[src/rtl/vga_pkg.sv]
// Shared 640x480@60 timing constants, test-bar colour table and a clog2 helper
// for the VGA timing core and its pixel-rate divider.
package vga_pkg;

  localparam int VGA_H_ACTIVE = 640;
  localparam int VGA_H_FP     = 16;
  localparam int VGA_H_SYNC   = 96;
  localparam int VGA_H_BP     = 48;
  localparam int VGA_H_TOTAL  = VGA_H_ACTIVE + VGA_H_FP + VGA_H_SYNC + VGA_H_BP;

  localparam int VGA_V_ACTIVE = 480;
  localparam int VGA_V_FP     = 10;
  localparam int VGA_V_SYNC   = 2;
  localparam int VGA_V_BP     = 33;
  localparam int VGA_V_TOTAL  = VGA_V_ACTIVE + VGA_V_FP + VGA_V_SYNC + VGA_V_BP;

  localparam int NUM_BARS = 8;

  // Per-bar channel enables {R,G,B}; each set bit becomes a full-scale channel.
  function automatic logic [2:0] bar_flags(input logic [2:0] idx);
    logic [2:0] f;
    f = 3'b000;
    case (idx)
      3'd0: f = 3'b111;  // white
      3'd1: f = 3'b110;  // yellow
      3'd2: f = 3'b011;  // cyan
      3'd3: f = 3'b010;  // green
      3'd4: f = 3'b101;  // magenta
      3'd5: f = 3'b100;  // red
      3'd6: f = 3'b001;  // blue
      default: f = 3'b000;  // black
    endcase
    return f;
  endfunction

  function automatic int clog2(input int value);
    int r;
    int v;
    r = 0;
    v = value - 1;
    while (v > 0) begin
      r = r + 1;
      v = v >> 1;
    end
    return r;
  endfunction

endpackage

[src/rtl/vga_pix_div.sv]
// Pixel-rate clock enable: one-clk pix_tick every CLK_DIV system clocks.
// Stays on the system clock; CLK_DIV==1 yields a constant-high enable.
module vga_pix_div
  import vga_pkg::*;
#(
  parameter int CLK_DIV = 4
) (
  input  logic clk,
  input  logic reset,
  output logic pix_tick
);

  localparam int DW = (CLK_DIV > 1) ? clog2(CLK_DIV) : 1;
  localparam logic [DW-1:0] DIV_LAST = DW'(CLK_DIV - 1);

  logic [DW-1:0] r_div_cnt;

  // With CLK_DIV==1 the counter never leaves 0, so the enable is always high.
  always_ff @(posedge clk or posedge reset) begin
    if (reset) begin
      r_div_cnt <= '0;
    end else if (r_div_cnt == DIV_LAST) begin
      r_div_cnt <= '0;
    end else begin
      r_div_cnt <= r_div_cnt + DW'(1);
    end
  end

  assign pix_tick = (r_div_cnt == DIV_LAST);

endmodule

[src/rtl/vga_timing_core.sv]
// VGA timing engine: H/V counters on the pixel enable, registered sync and blanked RGB.
// Define VGA_TEST_PATTERN_EN to add a test_mode input that substitutes 8 colour bars.
module vga_timing_core
  import vga_pkg::*;
#(
  parameter int   CLK_DIV  = 4,
  parameter int   H_ACTIVE = VGA_H_ACTIVE,
  parameter int   H_FP     = VGA_H_FP,
  parameter int   H_SYNC   = VGA_H_SYNC,
  parameter int   H_BP     = VGA_H_BP,
  parameter int   V_ACTIVE = VGA_V_ACTIVE,
  parameter int   V_FP     = VGA_V_FP,
  parameter int   V_SYNC   = VGA_V_SYNC,
  parameter int   V_BP     = VGA_V_BP,
  parameter logic HS_POL   = 1'b0,
  parameter logic VS_POL   = 1'b0,
  parameter int   CW       = 10,
  parameter int   RGB_W    = 12
) (
  input  logic             clk,
  input  logic             reset,
  input  logic [RGB_W-1:0] rgb_in,
`ifdef VGA_TEST_PATTERN_EN
  input  logic             test_mode,
`endif
  output logic [CW-1:0]    coord_x,
  output logic [CW-1:0]    coord_y,
  output logic             active_area,
  output logic             pix_tick,
  output logic             line_start,
  output logic             frame_start,
  output logic             h_sync,
  output logic             v_sync,
  output logic [RGB_W-1:0] rgb
);

  localparam int H_TOTAL   = H_ACTIVE + H_FP + H_SYNC + H_BP;
  localparam int V_TOTAL   = V_ACTIVE + V_FP + V_SYNC + V_BP;
  localparam int H_SYNC_LO = H_ACTIVE + H_FP;
  localparam int H_SYNC_HI = H_ACTIVE + H_FP + H_SYNC;
  localparam int V_SYNC_LO = V_ACTIVE + V_FP;
  localparam int V_SYNC_HI = V_ACTIVE + V_FP + V_SYNC;

  logic [CW-1:0]    r_h_cnt;
  logic [CW-1:0]    r_v_cnt;
  logic             r_h_sync;
  logic             r_v_sync;
  logic [RGB_W-1:0] r_rgb;

  logic             w_pix_tick;
  logic             w_h_last;
  logic             w_v_last;
  logic             w_active;
  logic             w_hs_on;
  logic             w_vs_on;
  logic [RGB_W-1:0] w_src_rgb;

  vga_pix_div #(
    .CLK_DIV (CLK_DIV)
  ) u_pix_div (
    .clk      (clk),
    .reset    (reset),
    .pix_tick (w_pix_tick)
  );

  assign w_h_last = (r_h_cnt == CW'(H_TOTAL - 1));
  assign w_v_last = (r_v_cnt == CW'(V_TOTAL - 1));
  assign w_active = (r_h_cnt < CW'(H_ACTIVE)) && (r_v_cnt < CW'(V_ACTIVE));
  assign w_hs_on  = (r_h_cnt >= CW'(H_SYNC_LO)) && (r_h_cnt < CW'(H_SYNC_HI));
  assign w_vs_on  = (r_v_cnt >= CW'(V_SYNC_LO)) && (r_v_cnt < CW'(V_SYNC_HI));

  always_ff @(posedge clk or posedge reset) begin
    if (reset) begin
      r_h_cnt <= '0;
      r_v_cnt <= '0;
    end else if (w_pix_tick) begin
      if (w_h_last) begin
        r_h_cnt <= '0;
        r_v_cnt <= w_v_last ? '0 : r_v_cnt + CW'(1);
      end else begin
        r_h_cnt <= r_h_cnt + CW'(1);
      end
    end
  end

`ifdef VGA_TEST_PATTERN_EN
  localparam int BAR_W = H_ACTIVE / NUM_BARS;
  localparam int CH_W  = RGB_W / 3;

  logic [CW-1:0] w_bar_full;
  logic [2:0]    w_bar_idx;
  logic [2:0]    w_bar_rgb;

  // Counts past the last bar only occur while blanked; clamp to keep the index in range.
  assign w_bar_full = r_h_cnt / CW'(BAR_W);
  assign w_bar_idx  = (w_bar_full > CW'(NUM_BARS - 1)) ? 3'd7 : w_bar_full[2:0];
  assign w_bar_rgb  = bar_flags(w_bar_idx);
  assign w_src_rgb  = test_mode ? RGB_W'({{CH_W{w_bar_rgb[2]}}, {CH_W{w_bar_rgb[1]}},
                                          {CH_W{w_bar_rgb[0]}}})
                                : rgb_in;
`else
  assign w_src_rgb = rgb_in;
`endif

  // Output stage samples the pre-advance counters, so it trails coordinates by one pixel.
  always_ff @(posedge clk or posedge reset) begin
    if (reset) begin
      r_h_sync <= ~HS_POL;
      r_v_sync <= ~VS_POL;
      r_rgb    <= '0;
    end else if (w_pix_tick) begin
      r_h_sync <= w_hs_on ? HS_POL : ~HS_POL;
      r_v_sync <= w_vs_on ? VS_POL : ~VS_POL;
      r_rgb    <= w_active ? w_src_rgb : '0;
    end
  end

  assign coord_x     = r_h_cnt;
  assign coord_y     = r_v_cnt;
  assign active_area = w_active;
  assign pix_tick    = w_pix_tick;
  assign line_start  = w_pix_tick && (r_h_cnt == '0);
  assign frame_start = w_pix_tick && (r_h_cnt == '0) && (r_v_cnt == '0);
  assign h_sync      = r_h_sync;
  assign v_sync      = r_v_sync;
  assign rgb         = r_rgb;

endmodule

[config.mk]
export PLATFORM = asap7
export DESIGN_NAME = vga_timing_core
export DESIGN_NICKNAME = d
export VERILOG_FILES = /design/src/rtl/vga_pkg.sv /design/src/rtl/vga_pix_div.sv /design/src/rtl/vga_timing_core.sv
export SDC_FILE = /design/constraint.sdc
export NUM_CORES = 1
export LEC_CHECK = 0
export BUFFER_PORTS_ARGS = -buffer_cell BUFx2_ASAP7_75t_R
export CAP_MARGIN = 5
export CELL_PAD_IN_SITES_DETAIL_PLACEMENT = 1
export CELL_PAD_IN_SITES_GLOBAL_PLACEMENT = 1
export CORE_MARGIN = 1
export CORE_UTILIZATION = 40
export CORNER = WC
export DETAILED_ROUTE_END_ITERATION = 16
export PLACE_DENSITY_LB_ADDON = 0.12
export SYNTH_ARGS = -nofsm -noshare
export SYNTH_HDL_FRONTEND = slang
export SYNTH_HIERARCHICAL = 1
export SYNTH_MINIMUM_KEEP_SIZE = 0
export SYNTH_SLANG_ARGS = --single-unit
[constraint.sdc]
# times in ps, capacitances in fF
create_clock -name clk -period 985 [get_ports clk]
set_input_delay 49.25 -clock clk [delete_from_list [all_inputs] [get_ports clk]]
set_output_delay 49.25 -clock clk [all_outputs]
set_load 3 [all_outputs]
==> results of run 1 <==
==> critical path, stage by stage, from the launching register on <==
cell         delay, ps
DFFASRHQNx1        122
NOR2x1              69
AND4x1              63
AND4x1              50
AND5x2              63
AND4x1              49
BUFx2               38
==> cell type report <==
class                      instances  area (µm²)
fill                             492        31.3
sequential                        36        13.6
multi-input combinational         99        11.2
timing repair buffer              65        4.74
inverter                          39        1.76
tap                               60        1.75
tie                               36        1.57
clock buffer                       8       0.948
==> layer usage <==
| metal | track usage | wire length [µm] | part of all wire |
|---|---|---|---|
| M5 | 0.0210 | 20 | 0.034 |
| M6 | 0 | 0 | 0 |
| M3 | 0.150 | 303 | 0.51 |
| M2 | 0.153 | 226 | 0.38 |
| M7 | 0 | 0 | 0 |
| M4 | 0.0217 | 45 | 0.076 |
==> layout by cell type (no fill, tap or decap), types with 3 or more instances in the layout <==
| cell | count |
|---|---|
| OAI21x1 | 4 |
| DFFASRHQNx1 | 36 |
| AND2x2 | 4 |
| NOR2x1 | 4 |
| AND4x1 | 5 |
| OA211x2 | 4 |
| INVx1 | 36 |
| AND5x1 | 3 |
| NAND2x1 | 3 |
| OR2x2 | 5 |
| OR4x1 | 12 |
| OR3x1 | 10 |
| TIEHIx1 | 36 |
| AND3x1 | 7 |
| XNOR2x2 | 9 |
| BUFx2 | 70 |
| OA21x2 | 3 |
| AO21x1 | 3 |
| AO22x1 | 12 |
==> per-stage QoR <==
step	area, µm²	instances	hold WS (ps)	power [mW]
after floorplan	29.2	222	30.1	0.0269
after global placement	33.7	321	60.7	0.0286
after detailed placement	33.7	321	62.0	0.0286
after CTS	35.6	343	16.1	0.0536
after global routing	35.6	343	14.3	0.0548
final	35.6	343	19.5	0.0530
==> flip-flops by register name, indices dropped and copies added (netlist names) <==
name	flops
rgb	12
coord_y	10
u_pix_div/r_div_cnt	2
h_sync	1
coord_x	10
v_sync	1
==> final timing paths <==
check,endpoint,slack [ps],cells after the start
max in group asynchronous,h_sync,821,3
min in group asynchronous,u_pix_div/r_div_cnt[1],23,4
hold / removal,rgb[5],20,3
setup / recovery,frame_start,403,6
hold reg to reg,h_sync,81,1
setup reg to reg,coord_y[8],465,5
==> cells by family after synthesis <==
kind of cell	share of synthesized area
buffers and inverters	0.0985
AO/OA/AOI/OAI	0.130
AND/OR/NAND/NOR	0.204
XOR/XNOR	0.0711
other	0.00316
flip-flops	0.493
==> power breakdown <==
group	leakage, nW	total (mW)	internal (mW)	switching, mW
clock	16.5	0.0244	0.0134	0.0110
sequential	79.7	0.0233	0.0231	0.000158
combinational	293	0.00527	0.00200	0.00297
==> insert_results.sql, run 1 <==
INSERT INTO impl_metrics (metric_group, metric, value, unit) VALUES
('run_status', 'outcome', 'completed', ''),
('hold_path', 'hold_start', 'rgb_in[5]', ''),
('sta', 'timing.final.max_slew_violations', '0', ''),
('clock_network', 'cts_buffers', '5', ''),
('worst_setup_path', 'critPathLaunchType', 'register', ''),
('synth', 'asyncSetResetFlopFracSynth', '1.00', ''),
('clock_network', 'ctsHoldBuffers', '14', ''),
('hold_path', 'worstHoldPathType', 'in -> reg', ''),
('grt', 'grt_use_total', '0.0713', ''),
('finish', 'area.growth.synth_to_final', '28.8', '%'),
('detailed_routing', 'drt-vias-per-instance', '6.08', ''),
('synth', 'post-synth-top-area-fraction', '0.493', ''),
('synth', 'synth.avg_cell_area', '0.147', 'µm²'),
('worst_setup_path', 'timing.critical_path.fanout_max', '9', ''),
('synth', 'netlist-cell-type-count', '31', ''),
('detailed_routing', 'drtPass1Iterations', '3', ''),
('clock_network', 'number_of_sinks_handled_by_clock_tree_synthesis', '36', ''),
('clock_network', 'tritoncts', 'built', ''),
('synth', 'synth.cells.most_frequent', '37 x INVx1, 36 x DFFASRHQNx1, 12 x AO22x1, 12 x OR4x1, 10 x OR3x1', ''),
('grt', 'grt_overflow_total', '0', ''),
('floorplanning', 'placement_rows', '30', ''),
('grt', 'grt_max_degree', '35', ''),
('sta', 'final_hold_viol_count', '0', ''),
('place', 'dp.final_hpwl', '436', 'µm'),
('grt', 'via_count_of_the_first_global_routing_pass', '2123', ''),
('clock_network', 'cts.repair.resized', '0', ''),
('detailed_routing', 'drt_iter0_drc', '33', ''),
('sta', 'clock_skew', '7.10', 'ps'),
('detailed_routing', 'drc_errors', '0', ''),
('sta', 'final-setup-viol-count', '0', ''),
('finish', 'final_core_util', '0.533', ''),
('floorplanning', 'core-area', '66.9', 'µm²'),
('detailed_routing', 'drt.antenna.violating_nets', '0', ''),
('place', 'gp_congestion', '0.521', ''),
('synth', 'post_synth_main_area_contributors', 'DFFASRHQNx1 49%, INVx1 5.8%, AO22x1 5.7%', ''),
('sta', 'tightest_slew', '238', 'ps'),
('sta', 'rsz0062_at_grt', 'false', ''),
('clock_network', 'clockBufferDepth', '2', ''),
('grt', 'grt_pass1_wl', '993', 'µm'),
('pwr', 'pwr_density_cell', '1490', 'nW/µm²'),
('synth', 'synthesis.area', '27.7', 'µm²'),
('worst_setup_path', 'cp_class', 'reg -> out', ''),
('clock_network', 'cts.clk_slew.worst_paths', '52', 'ps'),
('finish', 'final_net_count', '296', ''),
('floorplanning', 'num_io_pins', '52', ''),
('synth', 'post_synth_inst_count', '188', ''),
('sta', 'tns', '0', 'ps'),
('worst_setup_path', 'worstPathArrival', '532', 'ps'),
('sta', 'fin_crit', '582', 'ps'),
('floorplanning', 'floorplan.die.width', '10.3', 'µm'),
('worst_setup_path', 'worstSetupStartpoint', 'u_pix_div/r_div_cnt[0]', ''),
('sta', 'slew_headroom', '0.257', ''),
('worst_setup_path', 'cp_data_required_time', '936', 'ps'),
('synth', 'ys_warn_count', '33', ''),
('clock_network', 'worstSkewPairLatency', '77', 'ps'),
('synth', 'postSynth.topFlopCell', 'DFFASRHQNx1', ''),
('synth', 'synth_most_common_cell', 'INVx1', ''),
('sta', 'clock.fmax', '1720', 'MHz'),
('clock_network', 'h-tree-depth', '2', ''),
('clock_network', 'cts.repair_timing.setup_buffer_count', '0', ''),
('sta', 'period_share', '0.591', ''),
('finish', 'antenna-diode-count', '0', ''),
('pwr', 'leakage', '390', 'nW'),
('floorplanning', 'die-area', '106', 'µm²'),
('place', 'placement.io_buffers', '51', ''),
('clock_network', 'clock-root-buffer', 'BUFx2', ''),
('worst_setup_path', 'setup.worst_path.end_class', 'output port', ''),
('detailed_routing', 'route.final.wire_length', '596', 'µm'),
('synth', 'synth.yosys.seq_area_share', '0.493', ''),
('run', 'maxCapViolCount', '0', ''),
('place', 'minimum_setup_slack_after_placement', '470', 'ps'),
('synth', 'netlist.top_cell.by_area', 'DFFASRHQNx1', ''),
('worst_setup_path', 'reg2reg_from', 'u_pix_div/r_div_cnt[0]', ''),
('synth', 'synth.ff_latch_count', '36', ''),
('detailed_routing', 'average_detailed_routed_wire_length_per_instance', '1.74', 'µm'),
('detailed_routing', 'via_count', '2087', ''),
('floorplanning', 'initial_utilization', '0.414', ''),
('finish', 'final_layout_size_suffix_gt1_frac', '0.364', ''),
('sta', 'postLayoutSetupSlackWorst', '403', 'ps'),
('pwr', 'worst_ir_drop_vdd', '0.362', 'mV'),
('floorplanning', 'die_extent_in_y', '10.3', 'µm');
(Power assumes the default switching activity.)
==> run 2, diff against run 1 <==
CORE_UTILIZATION = 39   (was 40)
clock period = 470 ps   (was 985 ps; I/O delays follow)
==> run 2 against run 1 <==
  * First-iteration DRC count fell by 3.0%
  * Count of clock-buffer cells in the layout decreased by 1
  * Flip-flop and latch count is the same
  * Combinational power grew 130%
  * Final cell count is 8.2% higher
  * Core utilization increased by 2.1 points
  * Sequential share of layout area shrank 1.9 points
  * Clock power rose by 62%
  * Critical path type unchanged
==> insert_results.sql, run 2 (synthesis results as in run 1) <==
INSERT INTO impl_metrics (metric_group, metric, value, unit) VALUES
('clock_network', 'clock-root-buffer', 'BUFx2', ''),
('grt', 'grtUsagem4', '0.0255', ''),
('grt', 'grt_max_degree', '35', ''),
('finish', 'antenna-diode-count', '0', ''),
('sta', 'clock.fmax', '2160', 'MHz'),
('place', 'place_area', '34.4', 'µm²'),
('finish', 'cell_area_after_layout', '37.5', 'µm²'),
('detailed_routing', 'm3RoutedLength', '307', 'µm'),
('worst_setup_path', 'worstPathArrival', '440', 'ps'),
('detailed_routing', 'route.final.wire_length', '628', 'µm'),
('clock_network', 'tritoncts', 'built', ''),
('place', 'placement.io_buffers', '51', ''),
('place', 'dp.final_hpwl', '461', 'µm'),
('worst_setup_path', 'critPathLaunchType', 'register', ''),
('floorplanning', 'num_io_pins', '52', ''),
('sta', 'postLayoutSetupSlackWorst', '6.90', 'ps'),
('grt', 'grt_overflow_total', '0', ''),
('worst_setup_path', 'max_stage_delay', '99', 'ps'),
('pwr', 'leakage', '427', 'nW'),
('clock_network', 'cts_buffers', '5', ''),
('worst_setup_path', 'worstSetupStartpoint', 'coord_x[3]', ''),
('sta', 'clock_skew', '8.56', 'ps'),
('finish', 'area.growth.synth_to_final', '35.5', '%'),
('place', 'gp_congestion', '0.530', ''),
('clock_network', 'worstSkewPairLatency', '78', 'ps'),
('floorplanning', 'core-area', '67.8', 'µm²'),
('finish', 'final_net_count', '325', ''),
('clock_network', 'number_of_sinks_handled_by_clock_tree_synthesis', '36', ''),
('clock_network', 'h-tree-depth', '2', ''),
('sta', 'fin_crit', '463', 'ps'),
('place', 'minimum_setup_slack_after_placement', '33.5', 'ps'),
('grt', 'grt.m3_usage', '0.146', ''),
('sta', 'rsz0062_at_grt', 'true', ''),
('run_status', 'outcome', 'completed', ''),
('floorplanning', 'floorplan.die.width', '10.4', 'µm'),
('detailed_routing', 'drt_iter0_drc', '32', ''),
('detailed_routing', 'average_detailed_routed_wire_length_per_instance', '1.69', 'µm'),
('pwr', 'worst_ir_drop_vdd', '0.872', 'mV'),
('detailed_routing', 'drtPass1Iterations', '3', ''),
('floorplanning', 'placement_rows', '30', ''),
('floorplanning', 'die_extent_in_y', '10.4', 'µm'),
('detailed_routing', 'drt.antenna.violating_nets', '0', ''),
('finish', 'final_layout_size_suffix_gt1_frac', '0.424', ''),
('finish', 'largest_reg_flops', '12', ''),
('run', 'maxCapViolCount', '0', ''),
('worst_setup_path', 'crit_path_cell_trace', 'BUFx3, AND4x1, AND4x1, AND5x2, AND4x1, BUFx3', ''),
('floorplanning', 'die-area', '109', 'µm²'),
('detailed_routing', 'drt-vias-per-instance', '5.87', ''),
('grt', 'fraction_of_m2_tracks_used_by_global_routing', '0.164', ''),
('sta', 'slew_headroom', '0.265', ''),
('detailed_routing', 'm2Wirelength', '246', 'µm'),
('floorplanning', 'initial_utilization', '0.408', ''),
('sta', 'final_hold_viol_count', '0', ''),
('worst_setup_path', 'cp_class', 'reg -> out', ''),
('worst_setup_path', 'reg2reg_from', 'coord_x[4]', ''),
('pwr', 'pwr_density_cell', '2680', 'nW/µm²'),
('finish', 'num-fill-cells', '501', ''),
('worst_setup_path', 'timing.critical_path.fanout_max', '2', ''),
('clock_network', 'clockBufferDepth', '2', ''),
('sta', 'final-setup-viol-count', '0', ''),
('detailed_routing', 'detailroute.wirelength.m4', '41', 'µm'),
('detailed_routing', 'via_count', '2177', ''),
('grt', 'grt_use_total', '0.0739', ''),
('grt', 'global_route.peak_usage_layer', 'M2', ''),
('sta', 'timing.final.max_slew_violations', '0', ''),
('clock_network', 'cts.clk_slew.worst_paths', '53', 'ps'),
('worst_setup_path', 'cp_data_required_time', '447', 'ps'),
('sta', 'tightest_slew', '235', 'ps'),
('sta', 'period_share', '0.985', ''),
('worst_setup_path', 'critical-path-slowest-cell', 'DFFASRHQNx1', ''),
('grt', 'grt_pass1_wl', '1030', 'µm'),
('worst_setup_path', 'setup.worst_path.end_class', 'output port', ''),
('hold_path', 'worstHoldPathType', 'in -> async', ''),
('finish', 'layout_commonest_cell', 'BUFx2', ''),
('detailed_routing', 'drc_errors', '0', ''),
('worst_setup_path', 'cell_repeated_most_along_the_worst_path', 'AND4x1', ''),
('finish', 'layout_common_cells', '97 x BUFx2, 36 x INVx1, 36 x DFFASRHQNx1, 36 x TIEHIx1', ''),
('grt', 'via_count_of_the_first_global_routing_pass', '2156', '');
-- run 2: cell types whose count changed in the layout (fill, tap and decap cells not counted) --
cell / delta
BUFx10: -1
BUFx2: +27
BUFx3: +3
BUFx8: -1
OR5x1: -1
OR5x2: +1
-- run 2: power by group --
part,switching [mW],internal (mW)
logic,0.00665,0.00527
clock network,0.0225,0.0171
registers,0.000355,0.0484
total,0.0295,0.0707
-- run 2: critical path: cells and delay by family, from the launching register on --
family                 cells  cell delay, ps
DFF                        1              99
and+or+nand+nor            4             194
buffers and inverters      2              67
-- run 2: timing repair --
| item | 4_1_cts | 5_1_grt |
|---|---|---|
| pin swaps | 3 | 1 |
| hold endpoints to repair | 14 | 0 |
| setup buffers | 7 | 0 |
| resized for setup | 2 | 1 |
| cloned | 0 | 0 |
| endpoints found under the setup margin | 2 | 5 |
| hold buffers | 27 | 0 |
-- run 2: routing by layer --
layer	vias up	share of wire
M1	832	-
M2	1203	0.39
M3	106	0.49
M4	36	0.065
M5	0	0.053
M6	0	0
M7	-	0
-- run 2: metrics by stage --
stage / instances / utilization / setup TNS (ps) / total power, mW / hold WS (ps)
floorplan: 222 / - / 0 / 0.0561 / 4.34
global placement: 331 / 0.508 / 0 / 0.0595 / 37.2
detailed placement: 331 / 0.508 / 0 / 0.0596 / 37.5
CTS: 371 / 0.553 / -0.336 / 0.101 / 18.1
global route: 371 / 0.553 / -13.3 / 0.104 / 16.7
finish: 371 / 0.553 / 0 / 0.101 / 22.0
-- run 2: layout make-up --
| class | instances | area, µm² | area share |
|---|---|---|---|
| multi-input combinational | 99 | 11.2 | 0.300 |
| tie | 36 | 1.57 | 0.0420 |
| inverter | 39 | 1.76 | 0.0470 |
| clock buffer | 7 | 0.642 | 0.0171 |
| sequential | 36 | 13.6 | 0.364 |
| tap | 60 | 1.75 | 0.0466 |
| timing repair buffer | 94 | 6.90 | 0.184 |
-- run 2: path summary, 6_finish.rpt --
| check | to | slack (ps) | cells past startpoint |
|---|---|---|---|
| max | frame_start | 7 | 6 |
| min | u_pix_div/r_div_cnt[1] | 22 | 5 |
| max reg2reg | coord_y[7] | 19 | 5 |
| min reg2reg | h_sync | 83 | 1 |
| max in group asynchronous | h_sync | 331 | 3 |
| min in group clk | rgb[6] | 22 | 4 |
==> run 3, diff against run 2 <==
==> constraint.sdc (replaced) <==
# times in ps, capacitances in fF
create_clock -name clk -period 470 [get_ports clk]
set_input_delay 117.5 -clock clk [delete_from_list [all_inputs] [get_ports clk]]
set_output_delay 117.5 -clock clk [all_outputs]
set_load 3 [all_outputs]
==> run 3 against run 2 <==
  * The flow now finishes with violations (negative setup slack)
  * Sequential power is essentially flat
  * Power is 0.33% lower
  * Die area unchanged
  * Critical path depth is the same
  * Clock power grew 6.6%
  * Clock skew increased by 0.17 ps
  * Wire length decreased by 1.4%
  * Combinational power decreased by 23%
  * Critical endpoint unchanged
  * Highest routed layer unchanged
==> insert_results.sql, run 3 (synthesis results as in run 1) <==
INSERT INTO impl_metrics (metric_group, metric, value, unit) VALUES
('worst_setup_path', 'reg2regPathDepth', '6', ''),
('pwr', 'pwr_density_cell', '2760', 'nW/µm²'),
('finish', 'final_net_count', '304', ''),
('run_status', 'outcome', 'complete, but fails checks', ''),
('pwr', 'power.share.clock', '0.421', ''),
('pwr', 'leakage', '424', 'nW'),
('run', 'maxCapViolCount', '0', ''),
('finish', 'final_cell_count_no_fill', '351', ''),
('floorplanning', 'initial_utilization', '0.408', ''),
('floorplanning', 'die-area', '109', 'µm²'),
('sta', 'holdWs', '36.7', 'ps'),
('finish', 'num-fill-cells', '518', ''),
('detailed_routing', 'drc_errors', '0', ''),
('finish', 'layout_commonest_cell', 'BUFx2', ''),
('detailed_routing', 'drt-vias-per-instance', '5.93', ''),
('worst_setup_path', 'setup.worst_path.end_class', 'output port', ''),
('place', 'minimum_setup_slack_after_placement', '-9.53', 'ps'),
('worst_setup_path', 'reg2reg_from', 'coord_x[4]', ''),
('place', 'dpl.cell_count', '334', ''),
('worst_setup_path', 'critical_path.reg2reg.endpoint', 'coord_y[8]', ''),
('pwr', 'power.share.sequential', '0.486', ''),
('sta', 'period_share', '1.19', ''),
('finish', 'layout_common_cells', '72 x BUFx2, 36 x INVx1, 36 x DFFASRHQNx1, 36 x TIEHIx1', ''),
('floorplanning', 'die_extent_in_y', '10.4', 'µm'),
('worst_setup_path', 'cp_data_required_time', '353', 'ps'),
('sta', 'clock.fmax', '1790', 'MHz'),
('clock_network', 'cts.clk_slew.worst_paths', '54', 'ps'),
('worst_setup_path', 'setup.worst_path.end', 'frame_start', ''),
('pwr', 'power.total', '0.100', 'mW'),
('sta', 'postLayoutSetupSlackWorst', '-88.4', 'ps'),
('detailed_routing', 'detailroute.wirelength.m4', '38', 'µm'),
('sta', 'final-setup-viol-count', '2', ''),
('sta', 'clock_skew', '8.72', 'ps'),
('worst_setup_path', 'worstPathArrival', '441', 'ps'),
('worst_setup_path', 'cp_class', 'reg -> out', ''),
('finish', 'final_layout_size_suffix_gt1_frac', '0.385', ''),
('detailed_routing', 'm3RoutedLength', '297', 'µm'),
('pwr', 'power.net_switching', '0.0313', 'mW'),
('place', 'placement.io_buffers', '51', ''),
('sta', 'slew_headroom', '0.495', ''),
('worst_setup_path', 'timing.critical_path.fanout_max', '2', ''),
('sta', 'tightest_slew', '161', 'ps'),
('grt', 'grt_max_degree', '25', ''),
('detailed_routing', 'drt.antenna.violating_nets', '0', ''),
('clock_network', 'h-tree-depth', '2', ''),
('floorplanning', 'placement_rows', '30', ''),
('sta', 'rsz0062_at_grt', 'true', ''),
('clock_network', 'worstSkewPairLatency', '80', 'ps'),
('place', 'gp_congestion', '0.514', ''),
('pwr', 'worst_ir_drop_vdd', '0.968', 'mV'),
('grt', 'grt_use_total', '0.0707', ''),
('detailed_routing', 'drtPass1Iterations', '3', ''),
('detailed_routing', 'drt_iter0_drc', '42', ''),
('detailed_routing', 'route.final.wire_length', '619', 'µm'),
('finish', 'cell_area_after_layout', '36.3', 'µm²'),
('floorplanning', 'num_io_pins', '52', ''),
('finish', 'area.growth.synth_to_final', '31.1', '%'),
('detailed_routing', 'm2Wirelength', '256', 'µm'),
('finish', 'antenna-diode-count', '0', ''),
('clock_network', 'cts_buffers', '5', ''),
('clock_network', 'tritoncts', 'built', ''),
('grt', 'grt_pass1_wl', '996', 'µm'),
('finish', 'largest_reg_flops', '12', ''),
('floorplanning', 'floorplan.die.width', '10.4', 'µm'),
('worst_setup_path', 'critPathLaunchType', 'register', ''),
('clock_network', 'clockBufferDepth', '2', ''),
('sta', 'final_hold_viol_count', '0', ''),
('detailed_routing', 'via_count', '2083', ''),
('worst_setup_path', 'reg2reg_setup_slack', '27', 'ps'),
('floorplanning', 'core-area', '67.8', 'µm²'),
('sta', 'tns', '-152', 'ps'),
('pwr', 'p_int', '0.0686', 'mW'),
('grt', 'via_count_of_the_first_global_routing_pass', '1965', ''),
('sta', 'fin_crit', '558', 'ps'),
('pwr', 'combinationalPowerShare', '0.094', ''),
('worst_setup_path', 'worstSetupStartpoint', 'u_pix_div/r_div_cnt[1]', ''),
('detailed_routing', 'average_detailed_routed_wire_length_per_instance', '1.76', 'µm'),
('place', 'dp.final_hpwl', '467', 'µm'),
('clock_network', 'number_of_sinks_handled_by_clock_tree_synthesis', '36', ''),
('pwr', 'sw_frac_of_total', '0.312', ''),
('place', 'place_area', '34.7', 'µm²'),
('finish', 'final_core_util', '0.535', ''),
('grt', 'grt_overflow_total', '0', ''),
('clock_network', 'clock-root-buffer', 'BUFx2', ''),
('run_status', 'violations', 'negative setup slack', ''),
('hold_path', 'worstHoldPathType', 'in -> async', ''),
('sta', 'timing.final.max_slew_violations', '0', '');
==> run 3: cell count changes in the layout (fill, tap and decap cells not counted), sizes merged <==
cell / change
BUF: -22
INV: +2
==> run 3: timing repair <==
item | CTS | global route
setup buffers | 7 | 3
pin swaps | 2 | 3
hold buffers | 0 | 0
endpoints found under the setup margin | 3 | 3
resized for setup | 5 | 2
==> run 3: routing by layer <==
metal / global-route usage / share of wire / up-vias
M7: 0 / 0 / -
M6: 0 / 0 / 0
M5: 0.0242 / 0.044 / 0
M4: 0.0229 / 0.061 / 32
M3: 0.136 / 0.48 / 88
M2: 0.164 / 0.41 / 1171
M1: - / - / 792
==> run 3: power by group through the flow <==
stage                     Sequential (mW)  Combinational [mW]  Clock, mW
after floorplan                    0.0503             0.00579          0
after global placement             0.0503             0.00931          0
after detailed placement           0.0503             0.00936          0
after CTS                          0.0487             0.00945     0.0430
after global routing               0.0488              0.0101     0.0450
final                              0.0487             0.00941     0.0422
==> run 3: worst min path at each step <==
| stage | from | endpoint | slack (ps) | cells after the start |
|---|---|---|---|---|
| floorplan | h_sync | h_sync | 80 | 1 |
| global placement | h_sync | h_sync | 83 | 1 |
| detailed placement | h_sync | h_sync | 85 | 1 |
| CTS | reset | u_pix_div/r_div_cnt[0] | 35 | 2 |
| global route | reset | u_pix_div/r_div_cnt[0] | 32 | 2 |
| finish | reset | u_pix_div/r_div_cnt[0] | 37 | 2 |
==> run 3: final cells by class <==
class,count,area [µm²],share of cell area
sequential,36,13.6,0.376
multi-input combinational,99,11.2,0.310
timing repair buffer,73,5.58,0.154
inverter,39,1.76,0.0486
tap,60,1.75,0.0482
tie,36,1.57,0.0434
clock buffer,6,0.569,0.0157
clock inverter,2,0.160,0.00442
==> run 3: critical path, stage by stage (launching register included) <==
cell	delay [ps]
DFFASRHQNx1	108
NOR2x1	29
AND4x1	46
AND4x1	46
AND5x2	52
AND4x2	53
BUFx6f	28
